[config.mk]
export PLATFORM = ihp-sg13g2
export DESIGN_NAME = seq_controller
export DESIGN_NICKNAME = d
export VERILOG_FILES = /design/src/rtl/seq_controller.sv
export SDC_FILE = /design/constraint.sdc
export NUM_CORES = 1
export LEC_CHECK = 0
export ABC_AREA = 1
export BUFFER_PORTS_ARGS = -buffer_cell sg13g2_buf_2
export CORE_AREA = 35 35 98 101
export CTS_BUF_LIST = sg13g2_buf_16
export DETAILED_ROUTE_END_ITERATION = 8
export DIE_AREA = 0 0 133 136
export PLACE_DENSITY_LB_ADDON = 0.08
export SYNTH_ARGS = -nofsm -noshare
export SYNTH_HDL_FRONTEND = slang
export SYNTH_SLANG_ARGS = --single-unit
[constraint.sdc]
create_clock -name clk -period 2 [get_ports clk]
set_input_delay 0.3 -clock clk [delete_from_list [all_inputs] [get_ports clk]]
set_output_delay 0.3 -clock clk [all_outputs]
set_load 0.01 [all_outputs]
[src/rtl/seq_controller.sv]
// Instruction sequencer for a simple accumulator CPU.
// Walks every instruction through eight phases and decodes the datapath
// control strobes from the current phase, opcode and ALU zero flag.
// With STICKY_HALT=1 an HLT instruction parks the sequencer in phase 4
// until cont is pulsed; with STICKY_HALT=0 halt is a one-phase pulse.
//
// Ports:
//   clk      in   system clock, rising edge
//   rst_n    in   asynchronous active-low reset
//   opcode   in   [2:0] IR opcode field (HLT..JMP)
//   is_zero  in   accumulator == 0
//   cont     in   resume request while halted
//   sel      out  address mux: 1 = PC, 0 = IR operand
//   rd       out  memory read enable
//   ld_ir    out  instruction register load
//   inc_pc   out  program counter increment
//   ld_pc    out  program counter load (jump)
//   data_e   out  accumulator drives data bus
//   ld_ac    out  accumulator load from ALU result
//   wr       out  memory write strobe
//   halt     out  halted / halt pulse
//   phase    out  [2:0] current phase, debug
module seq_controller #(
    parameter bit STICKY_HALT = 1'b1
) (
    input  logic       clk,
    input  logic       rst_n,
    input  logic [2:0] opcode,
    input  logic       is_zero,
    input  logic       cont,
    output logic       sel,
    output logic       rd,
    output logic       ld_ir,
    output logic       inc_pc,
    output logic       ld_pc,
    output logic       data_e,
    output logic       ld_ac,
    output logic       wr,
    output logic       halt,
    output logic [2:0] phase
);

    typedef enum logic [2:0] {
        PH_INST_ADDR  = 3'd0,
        PH_INST_FETCH = 3'd1,
        PH_INST_LOAD  = 3'd2,
        PH_IDLE       = 3'd3,
        PH_OP_ADDR    = 3'd4,
        PH_OP_FETCH   = 3'd5,
        PH_ALU_OP     = 3'd6,
        PH_STORE      = 3'd7
    } phase_e;

    localparam logic [2:0] OP_HLT = 3'd0;
    localparam logic [2:0] OP_SKZ = 3'd1;
    localparam logic [2:0] OP_ADD = 3'd2;
    localparam logic [2:0] OP_AND = 3'd3;
    localparam logic [2:0] OP_XOR = 3'd4;
    localparam logic [2:0] OP_LDA = 3'd5;
    localparam logic [2:0] OP_STO = 3'd6;
    localparam logic [2:0] OP_JMP = 3'd7;

    phase_e phase_q, phase_d;
    logic   halted_q, halted_d;
    logic   aluop_c;

    // State register
    always_ff @(posedge clk or negedge rst_n) begin
        if (!rst_n) begin
            phase_q  <= PH_INST_ADDR;
            halted_q <= 1'b0;
        end else begin
            phase_q  <= phase_d;
            halted_q <= halted_d;
        end
    end

    // Next phase: free-running wrap, parked in phase 4 while halted
    always_comb begin
        phase_d  = phase_q;
        halted_d = halted_q;
        if (halted_q) begin
            if (cont) begin
                halted_d = 1'b0;
                phase_d  = PH_OP_FETCH;
            end
        end else if (STICKY_HALT && phase_q == PH_OP_ADDR && opcode == OP_HLT) begin
            halted_d = 1'b1;
        end else begin
            phase_d = phase_e'(3'(phase_q) + 3'd1);
        end
    end

    assign aluop_c = (opcode == OP_ADD) || (opcode == OP_AND) ||
                     (opcode == OP_XOR) || (opcode == OP_LDA);

    // Control decode; opcode only matters in the operand half (phases 4-7)
    always_comb begin
        sel    = 1'b0;
        rd     = 1'b0;
        ld_ir  = 1'b0;
        inc_pc = 1'b0;
        ld_pc  = 1'b0;
        data_e = 1'b0;
        ld_ac  = 1'b0;
        wr     = 1'b0;
        halt   = 1'b0;
        if (halted_q) begin
            halt = 1'b1;
        end else begin
            case (phase_q)
                PH_INST_ADDR: begin
                    sel = 1'b1;
                end
                PH_INST_FETCH: begin
                    sel = 1'b1;
                    rd  = 1'b1;
                end
                PH_INST_LOAD, PH_IDLE: begin
                    sel   = 1'b1;
                    rd    = 1'b1;
                    ld_ir = 1'b1;
                end
                PH_OP_ADDR: begin
                    inc_pc = 1'b1;
                    halt   = (opcode == OP_HLT);
                end
                PH_OP_FETCH: begin
                    rd = aluop_c;
                end
                PH_ALU_OP: begin
                    rd     = aluop_c;
                    inc_pc = (opcode == OP_SKZ) && is_zero;
                    ld_pc  = (opcode == OP_JMP);
                    data_e = (opcode == OP_STO);
                end
                PH_STORE: begin
                    rd     = aluop_c;
                    ld_ac  = aluop_c;
                    ld_pc  = (opcode == OP_JMP);
                    data_e = (opcode == OP_STO);
                    wr     = (opcode == OP_STO);
                end
            endcase
        end
    end

    assign phase = 3'(phase_q);

endmodule

==> impl_metrics.toml, run 1 <==
[run_status]
outcome = "finished, final reports clean"

[clocking]
cts_made_buffers = 3
clkSinkCount = 4
htreeDepth = 1
cts.clk_slew.worst_paths_ns = 0.02
cts_root_buffer = "buf_16"
clk_latency_ns = 0.11
tritoncts = "built"
cts_buffer_depth = 2
postCtsHoldBufs = 0
ctsResizeCount = 0
cts_setup_buffers = 0

[sta]
final-hold-violation-count = 0
max_clock_freq_mhz = 883
slew_headroom_pct = 89.7
rsz0062_at_grt = "false"
fin_ws_ns = 0.868
fin_tns_setup_ns = 0
clock_skew_ns = 0.0000323
tightest_slew_ns = 0.259
slew_violations = 0
drv_fanout = 0
period_needed_ns = 1.13
fin_crit_sh_pct = 56.6
finalSetupViolCount = 0

[floorplan]
ios = 19
coreArea_um2 = 3800
die_area_um2 = 18100
taps = 0
dieHeight_um = 136
fp.dieW_um = 133
start_util_pct = 13.7
rows = 16

[setup_path]
cp_slowest_cell = "nand3_1"
r2r_cells = 5
cp_num_buf_inv = 2
worstSetupEndpointType = "primary output"
worst-setup-path-type = "input pin to primary output"
arrival_ns = 0.83
cp_slowest_stage_delay_ns = 0.12
path_cells = "buf_2 > nand2_1 > nor2_1 > nand3_1 > nor3_1 > buf_2"
crit_top_cell = "buf_2"
critPathRequiredTime_ns = 1.70
crit_family = "simple AND/OR/NAND/NOR gates"
critical_path.startpoint_type = "input pin"
critical_path_peak_fanout = 3
worst-path-stages = 6

[detailed_routing]
dr_wl_metal4_um = 0
vias = 337
wl_metal3_um = 766
ant_nets = 0
wl_per_cell_um = 26.2
wl_metal2_mm = 1.02
viasPerCell = 4.96
first_pass_iters = 2
drtIter0Drc = 2
drc = 0
routed_wl_mm = 1.78

[run]
drv_cap = 0

[power_and_ir_drop]
vdd_ir_drop_max_v = 0.00204
power_density_nw_per_um2 = 759
leakage_uw = 0.188
p_total_uw = 623

[layout]
final_common_cell = "buf_2"
regArea_um2 = 196
antennaDiodeCount = 0
layout-drive-gt1-share_pct = 30.9
multiInputGateArea_um2 = 270
stdcell_area_um2 = 820
fillers = 291
final_nets = 77
final_core_util_pct = 21.6
area_growth_pct = 57.5
mostFrequentLayoutCells = "18 x buf_2, 10 x inv_1, 10 x nand2_1"

[global_route]
grtUsagemetal2_pct = 3.45
grt_pass1_vias = 379
grt_overflow = 0
grt_use_total_pct = 1.37
use_metal4_pct = 0
metal3_usage_pct = 2.19
grt_pass1_wl_mm = 2.53
grt_max_degree = 8
antenna_found_initial = 0
busiest_layer = "Metal2"

[placement]
hpwl_mm = 1.56
finalWeightedCongestion = 0.472
dpl_cell_area_um2 = 684
pre_cts_ws_ns = 0.840
io_buffer_count = 18

[yosys]
ys_seq_area_share_pct = 37.6
syn-num-nets = 54
yosysWarnings = 1
ys_types = 10
synthCells = 47
syn-cell-area_um2 = 521
ys_ff_latch = 4
syn_area_per_cell_um2 = 11.1

[hold_path]
hold_class = "register to register"
hold_depth = 2
## registers in the layout, summed over array words and instances (netlist names)
name	count
phase	3
halted_q	1
## per-layer routing
| layer | share of wire (%) | up-vias |
|---|---|---|
| Metal4 | 0 | 0 |
| Metal1 | - | 193 |
| Metal5 | 0 | - |
| Metal3 | 43 | 0 |
| Metal2 | 57 | 144 |
## synth_stat cells
| master | n | area share [%] |
|---|---|---|
| inv_1 | 10 | 10 |
| nand2_1 | 10 | 14 |
| nand3_1 | 7 | 12 |
| nor2_1 | 7 | 9.8 |
| dfrbpq_1 | 4 | 38 |
| o21ai_1 | 3 | 5.2 |
| a21oi_1 | 2 | 3.5 |
| nor2b_1 | 2 | 3.5 |
| nand4_1 | 1 | 2.1 |
| nor3_1 | 1 | 1.7 |
## tightest hold or removal path: stages (launching register included)
cell and delay, ns:
dfrbpq_1 0.20, nand3_1 0.06, o21ai_1 0.05
## area by class of cell
type | count | share of cell area, %
Clock buffer | 3 | 16.6
Inverter | 10 | 6.64
Timing Repair Buffer | 18 | 19.9
Sequential cell | 4 | 23.9
Multi-Input combinational cell | 33 | 33.0
## path summary, 6_finish.rpt
check | to | slack (ns) | from
worst min-delay path | phase[1] | 0.35 | halted_q
worst max-delay path | wr | 0.87 | opcode[2]
worst max register to register | phase[0] | 1.13 | halted_q
max in group asynchronous | halted_q | 1.60 | rst_n
min in group asynchronous | phase[1] | 0.38 | rst_n
worst min register to register | phase[1] | 0.35 | halted_q
## cells by family after synthesis
| group | after synthesis | synth area share, % |
|---|---|---|
| and+or+nand+nor | 28 | 43.2 |
| buffers and inverters | 10 | 10.5 |
| AOI/OAI and AO/OA | 5 | 8.71 |
| DFF | 4 | 37.6 |
## power breakdown
| part | switching (µW) | internal, µW |
|---|---|---|
| clock network | 39.4 | 217 |
| logic | 103 | 75.2 |
| registers | 33.6 | 154 |
| total | 176 | 447 |
## stage by stage
| stage | hold WS (ns) | std cells |
|---|---|---|
| CTS | 0.344 | 68 |
| global route | 0.361 | 68 |
| detailed placement | 0.340 | 65 |
| finish | 0.346 | 68 |
| global placement | 0.357 | 65 |
| floorplan | 0.301 | 47 |
No activity file was read; power rests on OpenSTA's default activity.
==> run 2: changes to the inputs <==
ABC_AREA = 0   (was 1)
clock period = 1.07 ns   (was 2 ns; I/O delays follow)
==> run 2 against run 1 <==
Effect of this change: area after synthesis is 1.4% higher; count of clock-buffer cells in the layout stayed put; synthesized cell count shrank 15%; global-route usage is 0.12 points higher; via count is 0.30% higher; die area did not move; register-to-register slack got worse by 0.85 ns; utilization is 0.91 points higher; sequential cell count unchanged; cell area is 4.2% higher; first-iteration DRC count grew to 12 times the previous value; sequential share of layout area fell by 0.96 points; largest power group unchanged.
==> impl_metrics.toml, run 2 <==
[power_and_ir_drop]
power_density_nw_per_um2 = 1440
p_total_uw = 1230
leakage_uw = 0.186
vdd_ir_drop_max_v = 0.00746

[floorplan]
die_area_um2 = 18100
coreArea_um2 = 3800
ios = 19
dieHeight_um = 136
fp.dieW_um = 133
taps = 0
start_util_pct = 13.9
rows = 16

[global_route]
grt_max_degree = 9
grt_overflow = 0
use_metal4_pct = 0
busiest_layer = "Metal3"
antenna_found_initial = 0
grt_pass1_wl_mm = 2.73
metal3_usage_pct = 2.99
grt_use_total_pct = 1.49
grt_pass1_vias = 369
grtUsagemetal2_pct = 2.94

[placement]
hpwl_mm = 1.71
finalWeightedCongestion = 0.497
io_buffer_count = 18

[yosys]
yosysWarnings = 1
syn-num-nets = 47
syn_area_per_cell_um2 = 13.2
synthCells = 40
syn-cell-area_um2 = 528
yosysMostFrequentCell = "nor2_1"
synthFlopType = "dfrbpq_1"
synth_top_cell_area_share_pct = 37.1
ys_ff_latch = 4
yosys.area.top_type = "dfrbpq_1"
ys_seq_area_share_pct = 37.1
ys_types = 18
ys_top_cells_by_area = "dfrbpq_1 37%, nor2_1 9.6%, o21ai_1 6.9%, xnor2_1 5.5%, and2_1 5.2%"
ys_top_cells_by_count = "7 x nor2_1, 4 x dfrbpq_1, 4 x o21ai_1"

[sta]
max_clock_freq_mhz = 1010
rsz0062_at_grt = "false"
clock_skew_ns = 0.000335
fin_crit_sh_pct = 92.9
drv_fanout = 0
slew_violations = 0
fin_tns_setup_ns = 0
final-hold-violation-count = 0
period_needed_ns = 0.994
finalSetupViolCount = 0
tightest_slew_ns = 0.183
slew_headroom_pct = 92.7

[clocking]
cts.clk_slew.worst_paths_ns = 0.02
tritoncts = "built"
postCtsHoldBufs = 0
clkSinkCount = 4
htreeDepth = 1
clk_latency_ns = 0.12
cts_made_buffers = 3
cts_buffer_depth = 2
cts_root_buffer = "buf_16"
ctsResizeCount = 0
cts_setup_buffers = 0

[layout]
largest_reg_flops = 3
layout-drive-gt1-share_pct = 35.4
final_common_cell = "buf_2"
final_nets = 74
mostFrequentLayoutCells = "18 x buf_2, 7 x nor2_1, 5 x buf_1"
fillers = 292
antennaDiodeCount = 0
area_growth_pct = 61.9

[hold_path]
hold_class = "input pin to asynchronous set/reset pin"

[detailed_routing]
first_pass_iters = 2
routed_wl_mm = 1.90
wl_metal3_mm = 1.04
ant_nets = 0
wl_metal2_um = 856
wl_per_cell_um = 29.2
vias = 338
drc = 0
viasPerCell = 5.20
dr_wl_metal4_um = 0
drtIter0Drc = 24

[setup_path]
worstSetupEndpointType = "primary output"
arrival_ns = 0.83
critical_path_peak_fanout = 4
worst-setup-path-type = "register to primary output"
reg2reg_slack_ns = 0.28
critical_path.startpoint_type = "register"
critPathRequiredTime_ns = 0.91

[run_status]
outcome = "finished, final reports clean"

[run]
drv_cap = 0
run 2: cell types whose count changed in the layout (fill, tap and decap cells not counted), sizes merged, moves of 2 or more:
cell and change:
and2 +3, buf +5, inv -7, nand2 -8
nand2b +3, nand3 -6, xnor2 +2
run 2: final timing paths:
check | end | cells after the start | from
setup / recovery | wr | 4 | phase[2]
hold / removal | phase[2] | 1 | rst_n
setup reg to reg | phase[0] | 4 | halted_q
hold reg to reg | phase[2] | 2 | halted_q
max in group asynchronous | phase[0] | 1 | rst_n
min in group clk | phase[1] | 3 | cont
run 2: kinds of logic after synthesis:
kind of cell / share of synthesized area (%)
compound gates: 12.4
xor+xnor: 5.50
simple gates: 40.2
buf+inv: 4.81
flops: 37.1
run 2: critical path, stage by stage, from the launching register on:
cell and delay, ns:
dfrbpq_1 0.17, nor2b_2 0.13, nand4_1 0.21, nor3_2 0.10, buf_2 0.11
run 2: metrics by stage:
stage          std cells  util [%]  hold WS (ns)  area (µm²)  worst slack, ns
6_report              65      22.5         0.247         855           0.0761
5_1_grt               65      22.5         0.254         855          0.00212
4_1_cts               65      22.5         0.247         855           0.0641
3_5_place_dp          62      18.9         0.362         719            0.196
3_3_place_gp          62      18.9         0.371         719            0.180
2_1_floorplan         40         -         0.258         528            0.227
run 2: cell type report:
| cell class | count | area (µm²) | area share, % |
|---|---|---|---|
| Sequential cell | 4 | 196 | 22.9 |
| Multi-Input combinational cell | 32 | 307 | 35.9 |
| Inverter | 3 | 16.3 | 1.91 |
| Clock buffer | 3 | 136 | 15.9 |
| Timing Repair Buffer | 23 | 200 | 23.4 |
run 2: routing by layer:
| layer | share of wire [%] | vias up |
|---|---|---|
| Metal2 | 45 | 149 |
| Metal1 | - | 189 |
| Metal3 | 55 | 0 |
| Metal5 | 0 | - |
| Metal4 | 0 | 0 |
run 2: power breakdown:
group	switching [µW]	internal [µW]
sequential	34.2	291
clock	77.5	406
combinational	230	193
